==> config.mk <==
export PLATFORM = asap7
export DESIGN_NAME = tt_sweeper_flat
export DESIGN_NICKNAME = d
export VERILOG_FILES = /design/src/rtl/tt_sweep_pkg.sv /design/src/rtl/tt_sweeper_if.sv /design/src/rtl/tt_hold_timer.sv /design/src/rtl/tt_sweeper.sv /design/src/flat_wrapper.sv
export SDC_FILE = /design/constraint.sdc
export NUM_CORES = 1
export LEC_CHECK = 0
export ABC_CLOCK_PERIOD_IN_PS = 350
export BUFFER_PORTS_ARGS = -buffer_cell BUFx2_ASAP7_75t_R
export CAP_MARGIN = 20
export CORE_MARGIN = 2.5
export CORE_UTILIZATION = 31
export CORNER = BC
export DETAILED_ROUTE_END_ITERATION = 7
export GPL_TIMING_DRIVEN = 1
export PLACE_DENSITY_LB_ADDON = 0.2
export SETUP_SLACK_MARGIN = 5.0
export SLEW_MARGIN = 15
export SYNTH_ARGS = -nofsm -noshare
export SYNTH_HDL_FRONTEND = slang
export SYNTH_SLANG_ARGS = --single-unit
==> constraint.sdc <==
# times in ps, capacitances in fF
create_clock -name clk -period 350 [get_ports clk]
set_input_delay 35 -clock clk [delete_from_list [all_inputs] [get_ports clk]]
set_output_delay 35 -clock clk [all_outputs]
set_load 2 [all_outputs]
==> src/rtl/tt_sweep_pkg.sv <==
// Shared types and sizing helpers for the truth-table sweeper.
// Holds the FSM state encoding and the hold-timer width function.
package tt_sweep_pkg;

  typedef enum logic [1:0] {
    IDLE = 2'd0,
    HOLD = 2'd1,
    DONE = 2'd2
  } state_t;

  localparam int N_IN_DEF = 3;
  localparam int TT_W     = 2**N_IN_DEF;
  localparam int HOLD_DEF = 50;

  function automatic int tmr_w(input int hold);
    return (hold < 1) ? 1 : $clog2(hold + 1);
  endfunction

  localparam int TMR_W = tmr_w(HOLD_DEF);

endpackage

==> src/rtl/tt_sweeper_if.sv <==
// Stimulus/response bundle between the sweeper and its environment.
// master = environment side, slave = sweeper side.
interface tt_sweeper_if #(
  parameter int N_IN = 3
);
  localparam int TW = 1 << N_IN;

  logic            start;
  logic            f_in;
  logic [N_IN-1:0] stim;
  logic            busy;
  logic            done;
  logic            pass;
  logic [TW-1:0]   table_out;

  modport master (
    output start,
    output f_in,
    input  stim,
    input  busy,
    input  done,
    input  pass,
    input  table_out
  );

  modport slave (
    input  start,
    input  f_in,
    output stim,
    output busy,
    output done,
    output pass,
    output table_out
  );

endinterface

==> src/rtl/tt_hold_timer.sv <==
// Loadable down-counter; zero flags the last clock of a vector hold.
// Counts to zero and parks there until reloaded.
module tt_hold_timer
  import tt_sweep_pkg::*;
#(
  parameter int HOLD_CYCLES = 50
) (
  input  logic clk,
  input  logic rst,
  input  logic load,
  output logic zero
);

  localparam int W = tmr_w(HOLD_CYCLES);
  localparam logic [W-1:0] LD = W'(HOLD_CYCLES - 1);

  logic [W-1:0] r_cnt;

  always_ff @(posedge clk) begin
    if (rst) begin
      r_cnt <= '0;
    end else if (load) begin
      r_cnt <= LD;
    end else if (r_cnt != '0) begin
      r_cnt <= r_cnt - W'(1);
    end
  end

  assign zero = (r_cnt == '0);

endmodule

==> src/rtl/tt_sweeper.sv <==
// Clocked driver/checker sweeping all inputs of a 3-input function.
// Optional TT_FIRST_FAIL_EN adds first_fail/fail_seen mismatch tracking.
module tt_sweeper
  import tt_sweep_pkg::*;
#(
  parameter int                    N_IN        = 3,
  parameter int                    HOLD_CYCLES = 50,
  parameter logic [(1<<N_IN)-1:0]  EXPECTED    = 8'hCE
) (
  input  logic            clk,
  input  logic            rst,
  tt_sweeper_if.slave     bus
`ifdef TT_FIRST_FAIL_EN
  ,
  output logic [N_IN-1:0] first_fail,
  output logic            fail_seen
`endif
);

  localparam int TW = 1 << N_IN;
  localparam logic [N_IN-1:0] IDX_MAX = '1;

  state_t          r_st, w_st_n;
  logic [N_IN-1:0] r_idx, w_idx_n;
  logic [TW-1:0]   r_tbl, w_tbl_n, w_tbl_smp;
  logic            r_busy, w_busy_n;
  logic            r_done, w_done_n;
  logic            r_pass, w_pass_n;
  logic            r_start;
  logic            w_load;
  logic            w_zero;

  // start is registered so the sweep begins the clock after it is sampled
  always_ff @(posedge clk) begin
    if (rst) r_start <= 1'b0;
    else     r_start <= bus.start;
  end

  tt_hold_timer #(
    .HOLD_CYCLES(HOLD_CYCLES)
  ) u_tmr (
    .clk  (clk),
    .rst  (rst),
    .load (w_load),
    .zero (w_zero)
  );

  assign w_tbl_smp = r_tbl | (TW'(bus.f_in) << r_idx);

  always_ff @(posedge clk) begin
    if (rst) begin
      r_st   <= IDLE;
      r_idx  <= '0;
      r_tbl  <= '0;
      r_busy <= 1'b0;
      r_done <= 1'b0;
      r_pass <= 1'b0;
    end else begin
      r_st   <= w_st_n;
      r_idx  <= w_idx_n;
      r_tbl  <= w_tbl_n;
      r_busy <= w_busy_n;
      r_done <= w_done_n;
      r_pass <= w_pass_n;
    end
  end

  always_comb begin
    w_st_n   = r_st;
    w_idx_n  = r_idx;
    w_tbl_n  = r_tbl;
    w_busy_n = r_busy;
    w_done_n = r_done;
    w_pass_n = r_pass;
    w_load   = 1'b0;
    unique case (r_st)
      IDLE, DONE: begin
        if (r_start) begin
          w_st_n   = HOLD;
          w_idx_n  = '0;
          w_tbl_n  = '0;
          w_busy_n = 1'b1;
          w_done_n = 1'b0;
          w_pass_n = 1'b0;
          w_load   = 1'b1;
        end
      end
      HOLD: begin
        if (w_zero) begin
          w_tbl_n = w_tbl_smp;
          if (r_idx == IDX_MAX) begin
            w_st_n   = DONE;
            w_idx_n  = '0;
            w_busy_n = 1'b0;
            w_done_n = 1'b1;
            w_pass_n = (w_tbl_smp == EXPECTED);
          end else begin
            w_idx_n = r_idx + N_IN'(1);
            w_load  = 1'b1;
          end
        end
      end
      default: begin
        w_st_n = IDLE;
      end
    endcase
  end

  assign bus.stim      = r_idx;
  assign bus.busy      = r_busy;
  assign bus.done      = r_done;
  assign bus.pass      = r_pass;
  assign bus.table_out = r_tbl;

`ifdef TT_FIRST_FAIL_EN
  logic [N_IN-1:0] r_ff;
  logic            r_fs;
  logic            w_clr;
  logic            w_miss;

  assign w_clr  = (r_st != HOLD) && r_start;
  assign w_miss = (r_st == HOLD) && w_zero &&
                  (bus.f_in != EXPECTED[r_idx]);

  always_ff @(posedge clk) begin
    if (rst) begin
      r_ff <= '0;
      r_fs <= 1'b0;
    end else if (w_clr) begin
      r_ff <= '0;
      r_fs <= 1'b0;
    end else if (w_miss && !r_fs) begin
      r_ff <= r_idx;
      r_fs <= 1'b1;
    end
  end

  assign first_fail = r_ff;
  assign fail_seen  = r_fs;
`endif

endmodule

==> src/flat_wrapper.sv <==
// flat-port wrapper written by rule: the top's interface ports become plain ports
module tt_sweeper_flat import tt_sweep_pkg::*;
#(
  parameter int                    N_IN        = 3,
  parameter int                    HOLD_CYCLES = 50,
  parameter logic [(1<<N_IN)-1:0]  EXPECTED    = 8'hCE
)
  (clk, rst, bus_start, bus_f_in, bus_stim, bus_busy, bus_done, bus_pass, bus_table_out);
  tt_sweeper_if #(.N_IN(N_IN)) bus_i ();
  input  logic clk;
  input  logic rst;
  input wire logic [$bits(bus_i.start)-1:0] bus_start;
  input wire logic [$bits(bus_i.f_in)-1:0] bus_f_in;
  output wire logic [$bits(bus_i.stim)-1:0] bus_stim;
  output wire logic [$bits(bus_i.busy)-1:0] bus_busy;
  output wire logic [$bits(bus_i.done)-1:0] bus_done;
  output wire logic [$bits(bus_i.pass)-1:0] bus_pass;
  output wire logic [$bits(bus_i.table_out)-1:0] bus_table_out;
  assign bus_i.start = bus_start;
  assign bus_i.f_in = bus_f_in;
  assign bus_stim = bus_i.stim;
  assign bus_busy = bus_i.busy;
  assign bus_done = bus_i.done;
  assign bus_pass = bus_i.pass;
  assign bus_table_out = bus_i.table_out;
  tt_sweeper #(.N_IN(N_IN), .HOLD_CYCLES(HOLD_CYCLES), .EXPECTED(EXPECTED)) u_core (.clk(clk), .rst(rst), .bus(bus_i));
endmodule
==> run summary, run 1 <==
Status - complete, no violations
Pwr Density - 14500 nW/um^2
Nets - 151
Critical Path RT - 379 ps
DRC - 0
Die Y - 12.3 um
DR pass1 iterations - 4
Final setup fails - 0
Worst hold path type - input pin to flip-flop
VDD IR max - 2470 uV
Largest family of logic cells by synthesized area - simple AND/OR/NAND/NOR gates
Sink Count - 23
Largest net degree at the start of global routing - 14
Final Max Tran Viols - 0
Synth Net Count - 135
Core region area - 50.8 um^2
Vias - 1145
CP arrival - 235 ps
Initial Utilization - 32.7%
R2r setup slk - 143 ps
Post-Synthesis Cell Area - 16.6 um^2
#FFs+latches synth - 23
Post-route insts no fill - 198
Gate Count Post-Synth - 131
Vias/cell - 5.78
First DRT Iteration DRCs - 17
Xor/xnor share of the synthesized area - 1.93%
Worst-path fanout max - 13
Share of layout cells above drive strength 1 - 37.0%
Reg2reg end - u_core.bus.table_out[0]$_SDFFE_PP0P_
Max_slew headroom - 77.2%
Final hold violations - 0
FF-to-FF path depth - 5
Adder-Cell Fraction of Synth Area - 0%
Critical path launch point - u_core.u_tmr.r_cnt[0]$_SDFFE_PP0P_
Skew-Pair Late Insertion Delay - 35 ps
Num CTS Buffers - 3
Area contributors post-synth - DFFHQNx1, OA21x2, AND3x1
Critical Path, Cell by Cell - AND4x2 -> AND3x2 -> AO22x2 -> AND4x2 -> OA21x2
Area grow syn2layout - 14.3%
R2r startpoint - u_core.u_tmr.r_cnt[0]$_SDFFE_PP0P_
Routed wire length - 317 um
Least-Margin Pin Slew - 73.1 ps
RSZ-0062 raised after global routing - false
Synthesized area per cell - 0.127 um^2
Clock period minus final worst setup slack - 207 ps
Drt wl/cell - 1.60 um
Maxcap violations - 0
First-pass GRT wire length - 509 um
Slowest CP cell - DFFHQNx1
GPL Wtd Cong - 0.510
DRT antenna net count - 0
CP endpoint - u_core.bus.table_out[0]$_SDFFE_PP0P_
Hold_buf cts - 0
Post-CTS sizing - 0
Pleak - 11.7 nW
Die width - 12.3 um
Final period utilization - 59.1%
CTS tree - built
Clock transition at path regs - 28 ps
Delay of the slowest cell on the worst path - 57 ps
Simple-Gate Fraction of Synth Area - 27.8%
Fraction of the mapped netlist area in compound gates - 20.5%
Top cell type's share of synthesized area - 40.3%
Dpl cells - 194
Fillcell total - 265
Die ar. - 152 um^2
Grt ovf - 0
Root buf cell - BUFx2
# H-tree levels - 1
CP endpoint kind - flip-flop
Vias in the first global route - 1061
ANT cells - 0
Detail Placement HPWL - 246 um
Worst path most repeated cell - AND4x2
Sequential area share after synthesis - 40.3%
Total I/O pin count - 18
Final Skew - 3.16 ps
Setup CP Type - flip-flop to flip-flop
Cell variety after synth - 28
Setup TNS - 0 ps
Total track usage - 2.59%
Syn. warnings - 1
Dominant cell type by area after synthesis - DFFHQNx1
Num rows - 26
Crit start category - flip-flop
# port buffers - 17
Max Buffers Root-to-Sink - 2
Post-CTS Setup Repair Bufs - 0
Max Clk Rate - 4830 MHz
==> area by class of cell <==
class	instances	area [um^2]	share of cell area, %
Tap cell	52	1.52	7.98
Timing Repair Buffer	17	1.24	6.52
Inverter	20	0.904	4.75
Clock buffer	4	0.292	1.53
Sequential cell	23	6.71	35.3
Multi-Input combinational cell	82	8.35	43.9
==> logic make-up (layout without fill, tap and decap cells) <==
| logic type | count (synthesis) | after routing |
|---|---|---|
| AND/OR/NAND/NOR | 48 | 48 |
| AO/OA/AOI/OAI | 32 | 32 |
| flip-flops | 23 | 23 |
| buffers and inverters | 26 | 41 |
| XOR/XNOR | 2 | 2 |
==> metal layers <==
metal	wire length (um)	GRT usage [%]
M3	143	4.78
M2	128	5.64
M4	29	1.45
M5	15	0.780
M7	0	0
M6	0	0
==> stage by stage <==
| step | utilization [%] | hold slack, ps | total power [mW] | instance area, um^2 | worst slack (ps) |
|---|---|---|---|---|---|
| finish | 37.4 | 8.15 | 0.275 | 19.0 | 143 |
| global route | 37.4 | 6.50 | 0.284 | 19.0 | 138 |
| CTS | 37.4 | 7.40 | 0.277 | 19.0 | 145 |
| detailed placement | 36.9 | 46.4 | 0.234 | 18.7 | 144 |
| global placement | 36.9 | 46.1 | 0.233 | 18.7 | 146 |
| floorplan | - | 37.2 | 0.232 | 16.6 | 153 |
==> Yosys cell counts, drive strengths merged <==
library cell and number:
DFFHQN 23, INV 20, OA21 14, AND3 12
AND4 7, AO21 7, NAND2 7, NOR2 7
AND2 6, BUF 6, AOI21 5, OR3 3
AND5 2, AO32 2, OA211 2, AO22 1
AOI211 1, NAND3 1, NOR3 1, OR2 1
OR4 1, XNOR2 1, XOR2 1
==> flip-flops by register name, summed over array words and instances, names as in the netlist <==
register	flops
u_core.bus.done	1
u_core.r_st	2
u_core.bus.stim	3
u_core.u_tmr.r_cnt	6
u_core.r_start	1
u_core.bus.busy	1
u_core.bus.pass	1
u_core.bus.table_out	8
==> placed cells by master, fill, tap and decap left out, drive strengths merged <==
| cell | n |
|---|---|
| AND2 | 6 |
| OR4 | 1 |
| DFFHQN | 23 |
| AOI21 | 5 |
| NAND3 | 1 |
| INV | 20 |
| OR3 | 3 |
| OA211 | 2 |
| NOR3 | 1 |
| AOI211 | 1 |
| AND4 | 7 |
| XOR2 | 1 |
| OA21 | 14 |
| OR2 | 1 |
| AO32 | 2 |
| XNOR2 | 1 |
| AND5 | 2 |
| NAND2 | 7 |
| BUF | 21 |
| NOR2 | 7 |
| AND3 | 12 |
| AO21 | 7 |
| AO22 | 1 |
==> where the power goes <==
part	total, mW	internal [mW]	switching (mW)	leakage [nW]
sequential	0.137	0.120	0.0173	3.75
clock	0.0450	0.0154	0.0296	0.174
combinational	0.0928	0.0463	0.0466	7.76
==> critical path, delay by kind of cell, from the launching register on <==
kind               cells  cell delay (ps)
AOI/OAI and AO/OA      2               47
DFF                    1               57
and+or+nand+nor        3               93
==> worst min path at each step <==
| stage | from | endpoint | slack (ps) | depth (start not counted) |
|---|---|---|---|---|
| after detailed placement | u_core.bus.done$_SDFFE_PP0P_ | u_core.bus.done$_SDFFE_PP0P_ | 46 | 2 |
| after CTS | bus_start | u_core.r_start$_SDFF_PP0_ | 7 | 2 |
| after floorplan | bus_start | u_core.r_start$_SDFF_PP0_ | 37 | 1 |
| final | bus_start | u_core.r_start$_SDFF_PP0_ | 8 | 2 |
| after global routing | bus_start | u_core.r_start$_SDFF_PP0_ | 6 | 2 |
| after global placement | u_core.bus.done$_SDFFE_PP0P_ | u_core.bus.done$_SDFFE_PP0P_ | 46 | 2 |
Power figures use the tool's default switching activity.
==> inputs of run 2 (changes only) <==
--- a/config.mk
+++ b/config.mk
@@ -5,7 +5,8 @@
 export SDC_FILE = /design/constraint.sdc
 export NUM_CORES = 1
 export LEC_CHECK = 0
-export ABC_CLOCK_PERIOD_IN_PS = 350
+export ABC_AREA = 1
+export ABC_CLOCK_PERIOD_IN_PS = 210
 export BUFFER_PORTS_ARGS = -buffer_cell BUFx2_ASAP7_75t_R
 export CAP_MARGIN = 20
 export CORE_MARGIN = 2.5
==> constraint.sdc (replaced) <==
# times in ps, capacitances in fF
create_clock -name clk -period 210 [get_ports clk]
set_input_delay 21 -clock clk [delete_from_list [all_inputs] [get_ports clk]]
set_output_delay 21 -clock clk [all_outputs]
set_load 2 [all_outputs]
==> run 2 against run 1 <==
  * Fmax up 5.9%
  * Critical path depth up 3
  * Via count up 23%
  * Sequential share of layout area down 9.1 points
  * Worst setup slack worse by 130 ps
  * Register-to-register slack worse by 130 ps
  * Clock power up 140%
  * First-iteration DRC count up 59%
  * Critical endpoint is now u_core.bus.table_out[3]$_SDFFE_PP0P_
==> run summary, run 2 <==
Status - complete, no violations (unchanged)
Final period utilization - 93.0% (was 59.1%)
Critical Path, Cell by Cell - NAND3x2 -> NOR2x2 -> NAND2x2 -> NOR2x2 -> AOI21x1 -> BUFx3 -> OAI21x1 -> AOI21x1 (was AND4x2 -> AND3x2 -> AO22x2 -> AND4x2 -> OA21x2)
Grt ovf - 0 (unchanged)
#FFs+latches synth - 23 (unchanged)
Slowest CP cell - DFFHQNx2 (was DFFHQNx1)
Final setup fails - 0 (unchanged)
Tot Pwr - 631 uW (was 275 uW)
Dominant cell type by area after synthesis - DFFHQNx1 (unchanged)
Clock transition at path regs - 32 ps (was 28 ps)
Most frequent cells in the layout - INVx1, DFFHQNx1, AOI21x1, BUFx2, NOR2x1 (was DFFHQNx1, BUFx2, INVx1)
Fillcell total - 352 (was 265)
DRC - 0 (unchanged)
Cell variety after synth - 25 (was 28)
Least-Margin Pin Slew - 59.0 ps (was 73.1 ps)
Worst-path fanout max - 10 (was 13)
CP top delay family - simple AND/OR/NAND/NOR gates (unchanged)
Die width - 13.5 um (was 12.3 um)
Area contributors post-synth - DFFHQNx1, AOI21x1, NAND3x1 (was DFFHQNx1, OA21x2, AND3x1)
Initial Utilization - 32.8% (was 32.7%)
Most numerous cell in the Yosys netlist - DFFHQNx1 (unchanged)
First-pass GRT wire length - 677 um (was 509 um)
Max_slew headroom - 81.6% (was 77.2%)
Pwr Density - 24500 nW/um^2 (was 14500 nW/um^2)
Async set-reset flop share out of synthesis - 0% (unchanged)
Drt wl/cell - 1.60 um (about the same)
Die ar. - 182 um^2 (was 152 um^2)
VDD IR max - 4630 uV (was 2470 uV)
Area grow syn2layout - 14.7% (was 14.3%)
Num CTS Buffers - 3 (unchanged)
Vias - 1407 (was 1145)
Max Clk Rate - 5120 MHz (was 4830 MHz)
DRT antenna net count - 0 (unchanged)
Skew-Pair Late Insertion Delay - 37 ps (was 35 ps)
CTS tree - built (unchanged)
Gate Count Post-Synth - 177 (was 131)
Delay of the slowest cell on the worst path - 57 ps (about the same)
Max reg flops - 8 (unchanged)
Share of layout cells above drive strength 1 - 30.3% (was 37.0%)
Routed wire length - 412 um (was 317 um)
Syn. warnings - 1 (unchanged)
Root buf cell - BUFx2 (unchanged)
Num rows - 30 (was 26)
Nets - 203 (was 151)
Crit start category - flip-flop (unchanged)
Post-CTS Setup Repair Bufs - 0 (unchanged)
CP arrival - 221 ps (was 235 ps)
Vias/cell - 5.45 (was 5.78)
Synth top cells by count - DFFHQNx1, INVx1, AOI21x1 (was DFFHQNx1, INVx1, OA21x2)
Worst path bufs/invs - 1 (was 0)
Total track usage - 2.87% (was 2.59%)
Final hold violations - 0 (unchanged)
# H-tree levels - 1 (unchanged)
CP endpoint kind - flip-flop (unchanged)
RSZ-0062 raised after global routing - false (unchanged)
Hold slack - 3.65 ps (was 8.15 ps)
Total I/O pin count - 18 (unchanged)
Vias in the first global route - 1370 (was 1061)
GPL Wtd Cong - 0.529 (was 0.510)
Utilization after layout - 37.6% (was 37.4%)
Die Y - 13.5 um (was 12.3 um)
# port buffers - 17 (unchanged)
Setup CP Type - flip-flop to flip-flop (unchanged)
Core region area - 68.2 um^2 (was 50.8 um^2)
DR pass1 iterations - 3 (was 4)
Worst hold path type - input pin to flip-flop (unchanged)
Clock period minus final worst setup slack - 195 ps (was 207 ps)
Final Max Tran Viols - 0 (unchanged)
R2r setup slk - 15 ps (was 143 ps)
First DRT Iteration DRCs - 27 (was 17)
Critical Path RT - 236 ps (was 379 ps)
Ys flop type - DFFHQNx1 (unchanged)
Pleak - 15.6 nW (was 11.7 nW)
Final Skew - 3.64 ps (was 3.16 ps)
Detail Placement HPWL - 328 um (was 246 um)
Largest net degree at the start of global routing - 15 (was 14)
Setup TNS - 0 ps (unchanged)
Sequential area share after synthesis - 29.9% (was 40.3%)
Sink Count - 23 (unchanged)
Top cell type's share of synthesized area - 29.9% (was 40.3%)
Synthesized area per cell - 0.127 um^2 (about the same)
Maxcap violations - 0 (unchanged)
Post-Synthesis Cell Area - 22.4 um^2 (was 16.6 um^2)
Max Buffers Root-to-Sink - 2 (unchanged)
ANT cells - 0 (unchanged)
Synth Net Count - 181 (was 135)
## run 2: power breakdown
part	switching, mW	internal [mW]
clock network	0.0551	0.0520
registers	0.0308	0.206
logic	0.172	0.115
total	0.257	0.373
## run 2: layout make-up
cell class / count / area, um^2 / share of cell area, %
Tap cell: 60 / 1.75 / 6.81
Timing Repair Buffer: 28 / 2.25 / 8.74
Inverter: 28 / 1.33 / 5.16
Multi-Input combinational cell: 115 / 13.2 / 51.4
Clock buffer: 4 / 0.452 / 1.76
Sequential cell: 23 / 6.72 / 26.2
## run 2: kinds of logic (layout without fill, tap and decap cells)
family	Yosys count	count (layout)	synth area share, %
compound gates	50	50	25.1
buf+inv	39	60	11.1
flops	23	23	29.9
simple gates	65	65	33.9
## run 2: metrics by stage
stage	instances	area [um^2]	worst slack [ps]
final	258	25.7	14.8
after global routing	258	25.7	7.44
after CTS	258	25.7	12.7
after detailed placement	253	25.2	19.4
after global placement	253	25.2	21.4
after floorplan	177	22.4	31.3
## run 2: what timing repair did
action / CTS / global route
setup endpoints to repair: 0 / 2
endpoints found under the hold margin: 1 / 0
resized for setup: 0 / 1
hold buffers: 1 / 0
## run 2: worst register-to-register path: cells and delay by family, from the launching register on
family / cells / stage delay [ps]
compound gates: 3 / 38
simple gates: 4 / 64
flops: 1 / 57
buf+inv: 1 / 25
## run 2: worst paths after layout
path                                                         start                              endpoint  depth (start not counted)
worst max-delay path            u_core.u_tmr.r_cnt[0]$_SDFFE_PP0P_  u_core.bus.table_out[3]$_SDFFE_PP0P_                          8
worst min-delay path                                     bus_start             u_core.r_start$_SDFF_PP0_                          3
worst max register to register  u_core.u_tmr.r_cnt[0]$_SDFFE_PP0P_  u_core.bus.table_out[3]$_SDFFE_PP0P_                          8
worst min register to register        u_core.bus.busy$_SDFFE_PP0P_          u_core.bus.busy$_SDFFE_PP0P_                          1
## run 2: per-layer routing
layer	track usage, %	vias up	wire [um]
M3	5.61	35	191
M7	0	-	0
M5	0.735	0	9
M6	0	0	0
M2	6.51	755	190
M4	1.05	12	21
M1	-	605	-
==> inputs of run 3 (changes only) <==
--- a/config.mk
+++ b/config.mk
@@ -5,7 +5,6 @@
 export SDC_FILE = /design/constraint.sdc
 export NUM_CORES = 1
 export LEC_CHECK = 0
-export ABC_AREA = 1
 export ABC_CLOCK_PERIOD_IN_PS = 210
 export BUFFER_PORTS_ARGS = -buffer_cell BUFx2_ASAP7_75t_R
 export CAP_MARGIN = 20
@@ -14,7 +13,7 @@
 export CORNER = BC
 export DETAILED_ROUTE_END_ITERATION = 7
 export GPL_TIMING_DRIVEN = 1
-export PLACE_DENSITY_LB_ADDON = 0.2
+export PLACE_DENSITY = 0.59
 export SETUP_SLACK_MARGIN = 5.0
 export SLEW_MARGIN = 15
 export SYNTH_ARGS = -nofsm -noshare
==> run 3 against run 2 <==
  * Register-to-register slack better by 2 ps
  * Via count fell by 18%
  * Clock skew is 1.1 ps lower
  * Design area down 24%
  * Fmax increased by 0.85%
  * Power decreased by 24%
  * Clock-buffer cell count unchanged
  * Clock power down 29%
  * Combinational power decreased by 36%
  * Sequential power decreased by 8.4%
==> run summary, run 3 (synthesized netlist as in run 1, its figures left out) <==
Total track usage - 2.60% (was 2.87%)
Skew-Pair Late Insertion Delay - 35 ps (was 37 ps)
Hold path cells - 3 (unchanged)
Fillcell total - 261 (was 352)
Most frequent cells in the layout - BUFx2, DFFHQNx1, INVx1 (was INVx1, DFFHQNx1, AOI21x1, BUFx2, NOR2x1)
Core region area - 50.8 um^2 (was 68.2 um^2)
DR pass1 iterations - 2 (was 3)
Least-Margin Pin Slew - 52.4 ps (was 59.0 ps)
Sink Count - 23 (unchanged)
Final Max Tran Viols - 0 (unchanged)
Max Clk Rate - 5170 MHz (was 5120 MHz)
RSZ-0062 raised after global routing - false (unchanged)
HP Start - bus_start (unchanged)
Utilization after layout - 38.6% (was 37.6%)
Root buf cell - BUFx2 (unchanged)
Pleak - 12.3 nW (was 15.6 nW)
Final Skew - 2.58 ps (was 3.64 ps)
DRC - 0 (unchanged)
CP endpoint kind - flip-flop (unchanged)
Critical Path RT - 239 ps (was 236 ps)
GPL Wtd Cong - 0.478 (was 0.529)
Worst hold path type - input pin to flip-flop (unchanged)
Nets - 158 (was 203)
Worst-path fanout max - 13 (was 10)
ANT cells - 0 (unchanged)
Max reg flops - 8 (unchanged)
Detail Placement HPWL - 244 um (was 328 um)
DRT antenna net count - 0 (unchanged)
Max Buffers Root-to-Sink - 2 (unchanged)
First DRT Iteration DRCs - 27 (unchanged)
Die width - 12.3 um (was 13.5 um)
Setup CP Type - flip-flop to flip-flop (unchanged)
Critical path launch point - u_core.u_tmr.r_cnt[2]$_SDFFE_PP0P_ (was u_core.u_tmr.r_cnt[0]$_SDFFE_PP0P_)
Final hold violations - 0 (unchanged)
Post-CTS sizing - 0 (unchanged)
Drt wl/cell - 1.53 um (was 1.60 um)
CP arrival - 222 ps (was 221 ps)
Clock transition at path regs - 28 ps (was 32 ps)
VDD IR max - 4380 uV (was 4630 uV)
Num rows - 26 (was 30)
First-pass GRT wire length - 517 um (was 677 um)
Vias in the first global route - 1066 (was 1370)
Initial Utilization - 32.7% (was 32.8%)
Vias/cell - 5.66 (was 5.45)
FF-to-FF path depth - 5 (was 8)
Final setup fails - 0 (unchanged)
Crit start category - flip-flop (unchanged)
# H-tree levels - 1 (unchanged)
Final period utilization - 92.2% (was 93.0%)
Status - complete, no violations (unchanged)
Max_slew headroom - 83.6% (was 81.6%)
Total I/O pin count - 18 (unchanged)
Clock period minus final worst setup slack - 194 ps (was 195 ps)
Setup TNS - 0 ps (unchanged)
Die Y - 12.3 um (was 13.5 um)
Share of layout cells above drive strength 1 - 39.9% (was 30.3%)
# port buffers - 17 (unchanged)
Post-CTS Setup Repair Bufs - 0 (unchanged)
Num CTS Buffers - 3 (unchanged)
Grt ovf - 0 (unchanged)
Area grow syn2layout - 17.8% (was 14.7%)
Maxcap violations - 0 (unchanged)
Largest net degree at the start of global routing - 14 (was 15)
Vias - 1160 (was 1407)
CTS tree - built (unchanged)
Hold_buf cts - 2 (was 1)
Routed wire length - 314 um (was 412 um)
R2r startpoint - u_core.u_tmr.r_cnt[2]$_SDFFE_PP0P_ (was u_core.u_tmr.r_cnt[0]$_SDFFE_PP0P_)
Die ar. - 152 um^2 (was 182 um^2)
Pwr Density - 24400 nW/um^2 (was 24500 nW/um^2)
-- run 3: changes by cell type in the layout (fill, tap and decap cells not counted), moves of 3 or more --
cell | previous run | this run
INVx1 | 22 | 18
OAI21x1 | 16 | 0
BUFx3 | 9 | 5
OR3x1 | 0 | 3
NAND2x1 | 10 | 7
AND3x1 | 5 | 11
AND4x2 | 0 | 4
AOI21x1 | 21 | 5
NOR2x1 | 20 | 7
NAND3x1 | 14 | 1
NAND2x2 | 3 | 0
OA21x2 | 7 | 14
INVx2 | 5 | 2
AND4x1 | 0 | 3
-- run 3: worst paths after layout --
check                                         end  slack [ps]
max          u_core.bus.table_out[5]$_SDFFE_PP0P_          16
min reg2reg          u_core.bus.done$_SDFFE_PP0P_          48
max reg2reg  u_core.bus.table_out[5]$_SDFFE_PP0P_          16
min                     u_core.r_start$_SDFF_PP0_           6
-- run 3: final cells by class --
type / count / area [um^2] / area share [%]
Tap cell: 52 / 1.52 / 7.74
Clock buffer: 4 / 0.292 / 1.49
Inverter: 20 / 0.904 / 4.61
Sequential cell: 23 / 6.71 / 34.2
Multi-Input combinational cell: 82 / 8.35 / 42.6
Timing Repair Buffer: 24 / 1.82 / 9.30
-- run 3: worst max-delay path, stage by stage (launching register included) --
cell	delay, ps
DFFHQNx1	48
AND4x2	35
AND3x2	26
AO22x2	32
AND4x2	29
OA21x2	15
-- run 3: per-stage QoR --
step	cells	hold WS, ps	power [mW]	setup slack (ps)	cell area [um^2]
global route	205	4.14	0.494	10.1	19.6
finish	205	6.02	0.478	16.4	19.6
detailed placement	199	35.0	0.408	15.9	19.2
CTS	205	5.50	0.481	17.1	19.6
floorplan	131	23.2	0.387	12.9	16.6
global placement	199	35.0	0.406	17.2	19.2
-- run 3: where the power goes --
| group | switching (mW) | internal [mW] |
|---|---|---|
| logic | 0.0922 | 0.0925 |
| clock network | 0.0508 | 0.0256 |
| registers | 0.0174 | 0.200 |
-- run 3: layer usage --
layer / up-vias / routed length [um] / track usage (%)
M1: 489 / - / -
M2: 620 / 137 / 5.90
M3: 41 / 131 / 4.34
M4: 10 / 37 / 1.95
M5: 0 / 8 / 0.618
M6: 0 / 0 / 0
M7: - / 0 / 0
